`src/rtl/param_fifo_pkg.sv`:
```
// Shared definitions for the parametrised single-clock FIFO: default
// geometry, a depth helper that stays sane for degenerate widths, and the
// occupancy type used at the default geometry.
package param_fifo_pkg;

   localparam int DEFAULT_ADDR_WIDTH = 4;
   localparam int DEFAULT_DATA_WIDTH = 8;

   // Occupancy needs one bit more than the address so that DEPTH itself fits.
   typedef logic [DEFAULT_ADDR_WIDTH:0] count_t;

   // Number of RAM entries for a given address width; never returns zero so
   // that elaboration can reach the parameter checks instead of failing on
   // an empty array first.
   function automatic int depth_of(input int addr_width);
      if (addr_width < 1) begin
         return 1;
      end
      return 1 << addr_width;
   endfunction

endpackage

```
`src/rtl/param_fifo_ram.sv`:
```
// Simple dual-port storage for param_fifo: one synchronous write port and
// one asynchronous read port. The asynchronous read lets the controller
// either register the word (standard mode) or expose it directly
// (first-word-fall-through) from the same array.
module param_fifo_ram
   import param_fifo_pkg::*;
#(
   parameter int ADDR_WIDTH = DEFAULT_ADDR_WIDTH,
   parameter int DATA_WIDTH = DEFAULT_DATA_WIDTH
) (
   input  logic                  clk,
   input  logic                  we,
   input  logic [ADDR_WIDTH-1:0] waddr,
   input  logic [DATA_WIDTH-1:0] wdata,
   input  logic [ADDR_WIDTH-1:0] raddr,
   output logic [DATA_WIDTH-1:0] rdata
);

   localparam int DEPTH = depth_of(ADDR_WIDTH);

   logic [DATA_WIDTH-1:0] mem [0:DEPTH-1];

   // Store the incoming word on an accepted write; contents are never cleared.
   always_ff @(posedge clk) begin
      if (we) begin
         mem[waddr] <= wdata;
      end
   end

   assign rdata = mem[raddr];

endmodule

```
`src/rtl/param_fifo.sv`:
```
// Parametrised synchronous FIFO controller: pointers, occupancy count,
// status flags, sticky error flags, synchronous flush and the read port.
// Define PARAM_FIFO_FWFT_EN for first-word-fall-through reads; by default
// rd_data is registered one cycle after an accepted read.
module param_fifo
   import param_fifo_pkg::*;
#(
   parameter int ADDR_WIDTH      = DEFAULT_ADDR_WIDTH,
   parameter int DATA_WIDTH      = DEFAULT_DATA_WIDTH,
   parameter int ALMOST_FULL_TH  = 14,
   parameter int ALMOST_EMPTY_TH = 2
) (
   input  logic                  clk,
   input  logic                  reset,
   input  logic                  flush,
   input  logic                  wr_en,
   input  logic [DATA_WIDTH-1:0] wr_data,
   input  logic                  rd_en,
   output logic [DATA_WIDTH-1:0] rd_data,
   output logic                  rd_valid,
   output logic                  full,
   output logic                  empty,
   output logic                  almost_full,
   output logic                  almost_empty,
   output logic [ADDR_WIDTH:0]   count,
   output logic                  overflow,
   output logic                  underflow
);

   localparam int DEPTH = depth_of(ADDR_WIDTH);
   localparam int CNT_W = ADDR_WIDTH + 1;

   localparam logic [ADDR_WIDTH:0] DEPTH_CNT = CNT_W'(DEPTH);
   localparam logic [ADDR_WIDTH:0] AF_TH     = CNT_W'(ALMOST_FULL_TH);
   localparam logic [ADDR_WIDTH:0] AE_TH     = CNT_W'(ALMOST_EMPTY_TH);
   localparam logic [ADDR_WIDTH:0] PTR_ONE   = {{ADDR_WIDTH{1'b0}}, 1'b1};

   // Reject illegal configurations while elaborating.
   if (ADDR_WIDTH < 1) begin : g_chk_addr
      $error("param_fifo: ADDR_WIDTH must be at least 1");
   end
   if ((ALMOST_FULL_TH < 1) || (ALMOST_FULL_TH > DEPTH)) begin : g_chk_af
      $error("param_fifo: ALMOST_FULL_TH must lie in 1..DEPTH");
   end
   if ((ALMOST_EMPTY_TH < 0) || (ALMOST_EMPTY_TH > DEPTH - 1)) begin : g_chk_ae
      $error("param_fifo: ALMOST_EMPTY_TH must lie in 0..DEPTH-1");
   end

   logic [ADDR_WIDTH:0]   wr_ptr;
   logic [ADDR_WIDTH:0]   rd_ptr;
   logic [ADDR_WIDTH:0]   count_next;
   logic                  wr_acc;
   logic                  rd_acc;
   logic                  ram_we;
   logic [DATA_WIDTH-1:0] ram_rdata;

   // Flags come only from the registered count, so they never depend
   // combinationally on this cycle's requests.
   assign full         = (count == DEPTH_CNT);
   assign empty        = (count == '0);
   assign almost_full  = (count >= AF_TH);
   assign almost_empty = (count <= AE_TH);

   // Acceptance looks at the pre-edge state only: a read never frees a slot
   // for a same-cycle write, and a write never feeds a same-cycle read.
   assign wr_acc     = wr_en & ~full;
   assign rd_acc     = rd_en & ~empty;
   assign count_next = count + CNT_W'(wr_acc) - CNT_W'(rd_acc);

   // A flushed or reset cycle must not disturb storage.
   assign ram_we = wr_acc & ~flush & ~reset;

   param_fifo_ram #(
      .ADDR_WIDTH (ADDR_WIDTH),
      .DATA_WIDTH (DATA_WIDTH)
   ) u_ram (
      .clk   (clk),
      .we    (ram_we),
      .waddr (wr_ptr[ADDR_WIDTH-1:0]),
      .wdata (wr_data),
      .raddr (rd_ptr[ADDR_WIDTH-1:0]),
      .rdata (ram_rdata)
   );

   // Pointers, occupancy and sticky error flags; flush outranks requests.
   always_ff @(posedge clk or posedge reset) begin
      if (reset) begin
         wr_ptr    <= '0;
         rd_ptr    <= '0;
         count     <= '0;
         overflow  <= 1'b0;
         underflow <= 1'b0;
      end else if (flush) begin
         wr_ptr    <= '0;
         rd_ptr    <= '0;
         count     <= '0;
         overflow  <= 1'b0;
         underflow <= 1'b0;
      end else begin
         if (wr_acc) begin
            wr_ptr <= wr_ptr + PTR_ONE;
         end
         if (rd_acc) begin
            rd_ptr <= rd_ptr + PTR_ONE;
         end
         count <= count_next;
         if (wr_en && full) begin
            overflow <= 1'b1;
         end
         if (rd_en && empty) begin
            underflow <= 1'b1;
         end
      end
   end

`ifdef PARAM_FIFO_FWFT_EN
   // The head word is visible whenever the FIFO holds data.
   assign rd_data  = empty ? '0 : ram_rdata;
   assign rd_valid = ~empty;
`else
   // Capture the head word on an accepted read and strobe rd_valid for one
   // cycle; rd_data otherwise holds, including across a flush.
   always_ff @(posedge clk or posedge reset) begin
      if (reset) begin
         rd_data  <= '0;
         rd_valid <= 1'b0;
      end else if (flush) begin
         rd_valid <= 1'b0;
      end else begin
         rd_valid <= rd_acc;
         if (rd_acc) begin
            rd_data <= ram_rdata;
         end
      end
   end
`endif

endmodule

```
`config.mk`:
```
export PLATFORM = asap7
export DESIGN_NAME = param_fifo
export DESIGN_NICKNAME = d
export VERILOG_FILES = /design/src/rtl/param_fifo_pkg.sv /design/src/rtl/param_fifo_ram.sv /design/src/rtl/param_fifo.sv
export SDC_FILE = /design/constraint.sdc
export NUM_CORES = 1
export LEC_CHECK = 0
export BUFFER_PORTS_ARGS = -buffer_cell BUFx2_ASAP7_75t_R
export CAP_MARGIN = 5
export CORE_ASPECT_RATIO = 0.5
export CORE_MARGIN = 2
export CORE_UTILIZATION = 50
export CORNER = BC
export DETAILED_ROUTE_END_ITERATION = 8
export PLACE_DENSITY_LB_ADDON = 0.08
export SLEW_MARGIN = 15
export SYNTH_ARGS = -nofsm -noshare
export SYNTH_HDL_FRONTEND = slang
export SYNTH_SLANG_ARGS = --single-unit
```
`constraint.sdc`:
```
# times in ps, capacitances in fF
create_clock -name clk -period 360 [get_ports clk]
set_input_delay 72 -clock clk [delete_from_list [all_inputs] [get_ports clk]]
set_output_delay 72 -clock clk [all_outputs]
set_load 0.5 [all_outputs]
```
==> impl_metrics.tcl, run 1 <==
set metrics [dict create \
    start_util_pct 52.2 \
    syn-instance-count 762 \
    crit_chain "AND5x1 > OR2x2 > XNOR2x2 > OR2x2 > FAx1 > NOR2x1 > AO21x1 > XNOR2x2 > AND2x2" \
    drt-wirelength-per-cell_um 2.41 \
    dominantRegCellSynth "DFFHQNx1" \
    drv_cap 0 \
    htree_levels 4 \
    grt_use_total_pct 7.54 \
    async_reset_ff_share_pct 15.8 \
    min-delay-start "flush" \
    cts_setup_buffers 0 \
    crit_path_end_kind "flip-flop" \
    synth.cell_area_sq_um 102 \
    ys_types 35 \
    grt_max_degree 66 \
    ios 33 \
    num_vias 6715 \
    routed_wirelength_um 2080 \
    slew_viol_final 0 \
    fin_skew_ps 4.15 \
    synthTopCellsByArea "DFFHQNx1, AO21x1, NOR2x1" \
    placed_area_sq_um 103 \
    wl_m4_um 228 \
    power_density_nw_per_um2 20300 \
    synthTopCellsByCount "AO21x1, DFFHQNx1, NOR2x1, AND2x2, BUFx2" \
    tightestPinTransition_ps 163 \
    die_y_um 14.1 \
    critPathTopFamily "simple AND/OR/NAND/NOR gates" \
    cts_resized 0 \
    drc 0 \
    dieWidth_um 24.2 \
    antenna_cells 0 \
    firstDrtPassIters 4 \
    finalCritPeriodShare_pct 77.3 \
    required_ps 411 \
    die-area_sq_um 342 \
    worstRegToRegCells 9 \
    clock_path_buffers 2 \
    gp_congestion 0.563 \
    drt_iter0_drc 215 \
    cts_tree "built" \
    final_area_sq_um 108 \
    grt_pass1_vias 5921 \
    max_freq_ghz 3.59 \
    core_area_sq_um 196 \
    startpoint_type "flip-flop" \
    clkLatencyLatePin_ps 64 \
    routedLengthm2_um 955 \
    path_max_fanout 8 \
    cts.clk_slew.worst_paths_ps 12 \
    r2r_slack_ps 82 \
    setup_viol_count_final 0 \
    yosysTopAreaCell "DFFHQNx1" \
    syn2layout_area_growth_pct 6.05 \
    hold_end "wr_ptr[1]" \
    vdd_drop_max_mv 5.08 \
    grt_pass1_wl_um 3220 \
    reg2reg_to "count[4]" \
    status "finished, final reports clean" \
    place.detailed.hpwl_um 1350 \
    power_mw 2.20 \
    rsz0062_at_grt "false" \
    yosys_warnings 1 \
    portBuffers 32 \
    hold_path_class "in -> reg" \
    whs_path_depth 3 \
    fin_tns_setup_ps 0 \
    nNetsFinal 790 \
    antenna_left 0 \
    synth-seq-cells 152 \
    num_rows 36 \
    path_buf_inv 0 \
    cpPeakStageDelay_ps 58 \
    finalCriticalPeriod_ps 278 \
    synth_top_cell_area_share_pct 36.5 \
    numCtsBuffers 17 \
    relSlewSlack_pct 49.0 \
    post_drt_via_cell_ratio 7.80 \
    yosysSeqAreaShare_pct 45.5 \
    syn_area_per_cell_sq_um 0.134 \
    yosysMostFrequentCell "AO21x1" \
    r2r-start "count[2]" \
    drive_gt1_share_pct 26.5 \
    route.m3.wl_um 861 \
    slowest_stage "DFFASRHQNx1" \
    cts_hold_buf 0 \
    cp-startpoint "count[2]" \
    cp.arrival_ps 329 \
    total_leakage_power_nw 67.5 \
    cts-root-buf "BUFx4" \
    criticalPathCategory "reg -> reg" \
    overflow 0 \
    final-hold-violation-count 0 \
    cts_sinks 152 \
]
## state kept, by name (all words and copies together) (netlist names)
name	count
wr_ptr	4
rd_ptr	4
rd_valid	1
underflow	1
count	5
u_ram.mem	128
rd_data	8
overflow	1
## worst max-delay path by stage
stage	end	slack, ps	cells after the start
2_1_floorplan	count[4]	85	11
3_3_place_gp	count[4]	81	10
3_5_place_dp	count[4]	79	10
4_1_cts	count[4]	83	9
5_1_grt	count[4]	76	9
6_report	count[4]	82	9
## final cells by class
cell class | instances | area [sq um]
inverters | 32 | 1.43
flip-flops and latches | 152 | 46.4
clock inverters | 8 | 0.685
multi-input cells | 515 | 49.2
clock buffers | 24 | 4.77
repair buffers | 34 | 2.62
tie cells | 24 | 1.05
well taps | 72 | 2.10
fillers | 1062 | 87.5
## kinds of logic after synthesis
kind of cell	count (synthesis)	share of synthesized area (%)
AOI/OAI and AO/OA	255	24.8
DFF	152	45.5
other	1	0.0428
adders and majority gates	1	0.200
and+or+nand+nor	251	21.9
buffers and inverters	94	6.30
xor gates and xnor gates	8	1.26
## worst min-delay path, stage by stage
cell and delay, ps:
BUFx2 15, OR3x1 12, INVx1 5
## where the power goes
group	switching (mW)	total (mW)	leakage [nW]	internal, mW
Sequential	0.0972	0.904	19.3	0.807
Clock	0.262	0.643	5.02	0.381
Combinational	0.301	0.655	43.2	0.354
## cells in the final DEF (no fill, tap or decap), types with 2 or more instances in the layout
cell | Yosys | final
OA21x2 | 27 | 27
OR3x1 | 5 | 5
OR2x2 | 11 | 11
XNOR2x2 | 8 | 8
INVx1 | 30 | 30
DFFHQNx1 | 128 | 128
INVx3 | 0 | 3
OR4x1 | 4 | 4
AND4x1 | 3 | 3
AOI211x1 | 2 | 2
INVx4 | 0 | 3
BUFx10 | 0 | 16
AO22x1 | 8 | 8
OA211x2 | 8 | 8
BUFx6f | 2 | 2
AO21x1 | 167 | 167
AOI21x1 | 3 | 3
OAI21x1 | 11 | 11
DFFASRHQNx1 | 24 | 24
OR5x1 | 2 | 2
AND2x2 | 69 | 69
AO221x1 | 16 | 16
BUFx2 | 53 | 34
OA33x2 | 8 | 8
NAND2x1 | 26 | 26
BUFx12 | 0 | 2
AND3x1 | 16 | 16
BUFx8 | 0 | 2
NOR2x1 | 109 | 109
INVx5 | 0 | 2
INVx2 | 2 | 2
AO21x2 | 5 | 5
TIEHIx1 | 1 | 24
AND2x4 | 3 | 3
## per-stage QoR
stage          worst slack [ps]  hold slack [ps]  utilization (%)  std cells
6_report                   81.7             29.3             55.3        861
5_1_grt                    76.3             25.0             55.3        861
4_1_cts                    83.2             26.1             55.3        861
3_5_place_dp               79.0             38.2             52.5        829
3_3_place_gp               80.8             37.9             52.5        829
2_1_floorplan              84.5             36.8                -        785
## layer usage
layer,vias up,track usage [%],share of wire [%]
M3,331,12.5,41
M5,0,1.82,1.5
M2,3762,19.1,46
M7,-,0,0
M6,0,0,0
M4,43,3.63,11
M1,2579,-,-
No activity file was read; power rests on OpenSTA's default activity.
==> inputs of run 2 (changes only) <==
clock period = 270 ps   (was 360 ps; I/O delays follow)
==> run 2 against run 1 <==
Non-clock buffer count is 21 higher. Total power is 31% higher. Highest routed layer unchanged. Wire length is 1.3% higher. Sequential power is 32% higher. Largest cell class unchanged. Critical endpoint is now count[2]. Via count is 0.36% lower.
==> impl_metrics.tcl, run 2 (synthesis gave the netlist of run 1 again) <==
set metrics [dict create \
    place.detailed.hpwl_um 1390 \
    pwr-share-seq_pct 41.2 \
    grt_use_total_pct 7.57 \
    rsz0062_at_grt "false" \
    clkLatencyLatePin_ps 63 \
    tightestPinTransition_ps 160 \
    fin_tns_setup_ps 0 \
    final_cells 882 \
    die_y_um 14.1 \
    syn2layout_area_growth_pct 7.32 \
    cpPeakStageDelay_ps 54 \
    cp_common_cell "XNOR2x2" \
    crit_chain "AND5x2 > OR2x2 > XNOR2x2 > OR2x2 > FAx1 > XNOR2x2 > XNOR2x2 > AND2x2" \
    setup_viol_count_final 0 \
    combinationalPowerShare_pct 31.9 \
    fin_skew_ps 4.26 \
    drive_gt1_share_pct 28.5 \
    startpoint_type "flip-flop" \
    num_vias 6691 \
    fill_cells 1061 \
    cts_resized 0 \
    internal_power_mw 1.97 \
    nNetsFinal 811 \
    firstDrtPassIters 4 \
    multi_input_area_sq_um 49.4 \
    whs_ps 11.8 \
    critPathTopFamily "simple AND/OR/NAND/NOR gates" \
    criticalPathCategory "reg -> reg" \
    wl_m4_um 224 \
    slowest_stage "DFFASRHQNx1" \
    finalCriticalPeriod_ps 258 \
    cp.arrival_ps 309 \
    routed_wirelength_um 2100 \
    status "finished, final reports clean" \
    setup_ws_ps 11.7 \
    vdd_drop_max_mv 7.45 \
    switchingPower_uw 913 \
    overflow 0 \
    route.m3.wl_um 881 \
    slew_viol_final 0 \
    finalCritPeriodShare_pct 95.7 \
    antenna_cells 0 \
    final-seq-area_sq_um 46.4 \
    cts.clk_slew.worst_paths_ps 13 \
    max_freq_ghz 3.87 \
    hold_path_class "in -> reg" \
    path_max_fanout 5 \
    antenna_left 0 \
    placed_area_sq_um 105 \
    largest_reg_flops 128 \
    top_register "u_ram.mem" \
    ios 33 \
    grt_pass1_vias 5936 \
    routedLengthm2_um 962 \
    drt_iter0_drc 225 \
    cts-root-buf "BUFx4" \
    num_rows 36 \
    core_area_sq_um 196 \
    grt_pass1_wl_um 3260 \
    sw_frac_of_total_pct 31.6 \
    cts_hold_buf 0 \
    start_util_pct 52.2 \
    final-hold-violation-count 0 \
    drv_cap 0 \
    post_drt_via_cell_ratio 7.59 \
    power_mw 2.89 \
    clock_path_buffers 2 \
    dp_worst_setup_slack_ps 13.1 \
    drc 0 \
    numCtsBuffers 17 \
    final_area_sq_um 110 \
    relSlewSlack_pct 50.1 \
    crit_path_end_kind "flip-flop" \
    drt-wirelength-per-cell_um 2.39 \
    required_ps 320 \
    dieWidth_um 24.2 \
    place_inst 850 \
    grt_max_degree 46 \
    final_cell_mix "AO21x1, DFFHQNx1, NOR2x1" \
    layout_commonest_cell "AO21x1" \
    p_clk_share_pct 26.9 \
    portBuffers 32 \
    finish.utilization_pct 56.0 \
    cts_setup_buffers 0 \
    htree_levels 4 \
    power_density_nw_per_um2 26300 \
    gp_congestion 0.558 \
    cts_tree "built" \
    path_buf_inv 0 \
    die-area_sq_um 342 \
    reg_top3 "u_ram.mem x128, rd_data x8, count x5" \
    cts_sinks 152 \
    total_leakage_power_nw 68.9 \
]
## run 2: power by group through the flow
stage	clock, mW	combinational (mW)	sequential, mW
after floorplan	0	0.783	1.20
after global placement	0	0.922	1.22
after detailed placement	0	0.922	1.22
after CTS	0.780	0.925	1.19
after global routing	0.806	0.967	1.20
final	0.776	0.920	1.19
## run 2: worst register-to-register path, stage by stage (launching register included)
cell and delay (ps):
DFFASRHQNx1 54, AND5x2 36, OR2x2 18, XNOR2x2 26, OR2x2 19, FAx1 28
XNOR2x2 32, XNOR2x2 20, AND2x2 14
## run 2: per-layer routing
metal  part of all wire (%)  up-vias  global-route usage, %
M7                        0        -                      0
M6                        0        0                      0
M5                      1.7        0                   1.70
M4                       11       40                   2.50
M3                       42      345                   12.9
M2                       46     3685                   19.9
M1                        -     2621                      -
## run 2: worst paths after layout
path | from | endpoint | slack [ps] | depth (start not counted)
min in group asynchronous | reset | rd_data[7] | 35 | 2
worst max-delay path | count[2] | count[2] | 12 | 8
worst min register to register | rd_data[7] | rd_data[7] | 38 | 1
max in group asynchronous | reset | rd_data[5] | 207 | 2
worst max register to register | count[2] | count[2] | 12 | 8
worst min-delay path | flush | wr_ptr[1] | 12 | 3
## run 2: area by class of cell
cell class / count / area share [%]
clock buffers: 19 / 3.30
clock inverters: 13 / 1.08
inverters: 32 / 1.30
multi-input cells: 515 / 45.1
flip-flops and latches: 152 / 42.4
well taps: 72 / 1.92
tie cells: 24 / 0.958
repair buffers: 55 / 4.02
==> inputs of run 3 (changes only) <==
CORE_ASPECT_RATIO = not set   (was 0.5)
==> run 3 against run 2 <==
Critical path depth is the same. Die area shrank 2.0%. Sequential power is essentially flat. Via count grew 0.33%. Maximum frequency shrank 1.9%. First-iteration DRC count shrank 48%. Register-to-register slack lost 5 ps. Total power grew 3.4%. Sequential share of layout area shrank 0.88 points. Core utilization grew 0.15 points. Hold slack gained 0.10 ps. Non-clock buffer count grew 7. Largest cell class unchanged.
==> impl_metrics.tcl, run 3 (synthesis gave the netlist of run 1 again) <==
set metrics [dict create \
    die_y_um 18.3 \
    total_leakage_power_nw 70.5 \
    cts_resized 0 \
    antenna_left 0 \
    htree_levels 4 \
    startpoint_type "flip-flop" \
    cts_hold_buf 0 \
    hold_path_class "in -> reg" \
    dieWidth_um 18.3 \
    finish.utilization_pct 56.1 \
    grt_max_degree 49 \
    routed_wirelength_um 2040 \
    drv_cap 0 \
    setup_viol_count_final 0 \
    max_freq_ghz 3.80 \
    finalCritPeriodShare_pct 97.5 \
    antenna_cells 0 \
    crit_path_end_kind "flip-flop" \
    criticalPathCategory "reg -> reg" \
    fin_skew_ps 4.16 \
    cpPeakStageDelay_ps 48 \
    final_cell_mix "AO21x1, DFFHQNx1, NOR2x1" \
    grt_pass1_wl_um 3190 \
    num_vias 6713 \
    reg_top3 "u_ram.mem x128, rd_data x8, count x5" \
    grt_pass1_vias 6082 \
    slowest_stage "DFFASRHQNx1" \
    portBuffers 32 \
    post_drt_via_cell_ratio 7.29 \
    rsz0062_at_grt "false" \
    cp.arrival_ps 313 \
    layout_commonest_cell "AO21x1" \
    path_max_fanout 6 \
    fill_cells 1027 \
    cp_common_cell "XNOR2x2" \
    slew_viol_final 0 \
    numCtsBuffers 17 \
    placed_area_sq_um 106 \
    cts-root-buf "BUFx4" \
    fin_tns_setup_ps 0 \
    required_ps 320 \
    cts_setup_buffers 0 \
    drc 0 \
    overflow 0 \
    clkLatencyLatePin_ps 62 \
    r2r_slack_ps 7 \
    crit_chain "AND5x2 > OR2x2 > XNOR2x2 > OR2x2 > FAx1 > XNOR2x2 > XNOR2x2 > AND2x2" \
    clock_path_buffers 2 \
    nNetsFinal 818 \
    firstDrtPassIters 6 \
    power_density_nw_per_um2 26700 \
    cts_sinks 152 \
    final-hold-violation-count 0 \
    num_rows 52 \
    syn2layout_area_growth_pct 9.59 \
    final_area_sq_um 112 \
    start_util_pct 51.2 \
    drive_gt1_share_pct 29.1 \
    relSlewSlack_pct 51.1 \
    die-area_sq_um 335 \
    vdd_drop_max_mv 6.59 \
    drt_iter0_drc 117 \
    cts.clk_slew.worst_paths_ps 12 \
    gp_congestion 0.575 \
    core_area_sq_um 199 \
    grt_use_total_pct 7.34 \
    largest_reg_flops 128 \
    finalCriticalPeriod_ps 263 \
    cts_tree "built" \
    place.detailed.hpwl_um 1370 \
    top_register "u_ram.mem" \
    status "finished, final reports clean" \
    drt-wirelength-per-cell_um 2.22 \
    tightestPinTransition_ps 156 \
    ios 33 \
]
==> run 3: cell count changes in the layout (fill, tap and decap cells not counted), sizes merged <==
cell,previous run,this run
BUF,74,90
INV,45,36
==> run 3: area by class of cell <==
type / instances / area (sq um) / share of cell area, %
Inverter: 32 / 1.43 / 1.28
Clock inverter: 4 / 0.292 / 0.261
Tap cell: 104 / 3.03 / 2.71
Tie cell: 24 / 1.05 / 0.938
Sequential cell: 152 / 46.4 / 41.5
Clock buffer: 28 / 5.34 / 4.77
Multi-Input combinational cell: 515 / 49.4 / 44.1
Timing Repair Buffer: 62 / 4.96 / 4.43
==> run 3: power by group <==
group | internal (mW) | leakage (nW) | switching (mW) | total (mW)
clock | 0.549 | 5.20 | 0.323 | 0.873
sequential | 1.08 | 19.3 | 0.107 | 1.18
combinational | 0.500 | 46.0 | 0.431 | 0.930
==> run 3: worst paths after layout <==
kind,from,end,depth (start not counted)
max,count[2],count[2],8
min in group asynchronous,reset,overflow,2
min reg2reg,rd_data[3],rd_data[3],1
min,flush,wr_ptr[1],3
max in group asynchronous,reset,rd_data[7],2
max reg2reg,count[2],count[2],8
==> run 3: per-layer routing <==
layer / vias up / track usage (%) / wire length (um)
M3: 369 / 14.1 / 959
M5: 0 / 2.01 / 46
M1: 2635 / - / -
M6: 0 / 0 / 0
M2: 3666 / 17.7 / 854
M4: 43 / 2.05 / 180
M7: - / 0 / 0
==> run 3: worst max-delay path, delay by kind of cell, from the launching register on <==
kind / cells / cell delay (ps)
flops: 1 / 48
fa+ha+maj: 1 / 29
simple gates: 4 / 90
xor+xnor: 3 / 81
==> run 3: per-stage QoR <==
stage | hold slack [ps] | worst slack [ps] | instances | power [mW]
global placement | 38.0 | 13.2 | 889 | 2.13
global route | 10.6 | 3.64 | 921 | 3.07
floorplan | 36.8 | 1.56 | 785 | 1.98
detailed placement | 38.3 | 9.27 | 889 | 2.14
finish | 11.9 | 6.78 | 921 | 2.99
CTS | 9.67 | 7.76 | 921 | 3.00
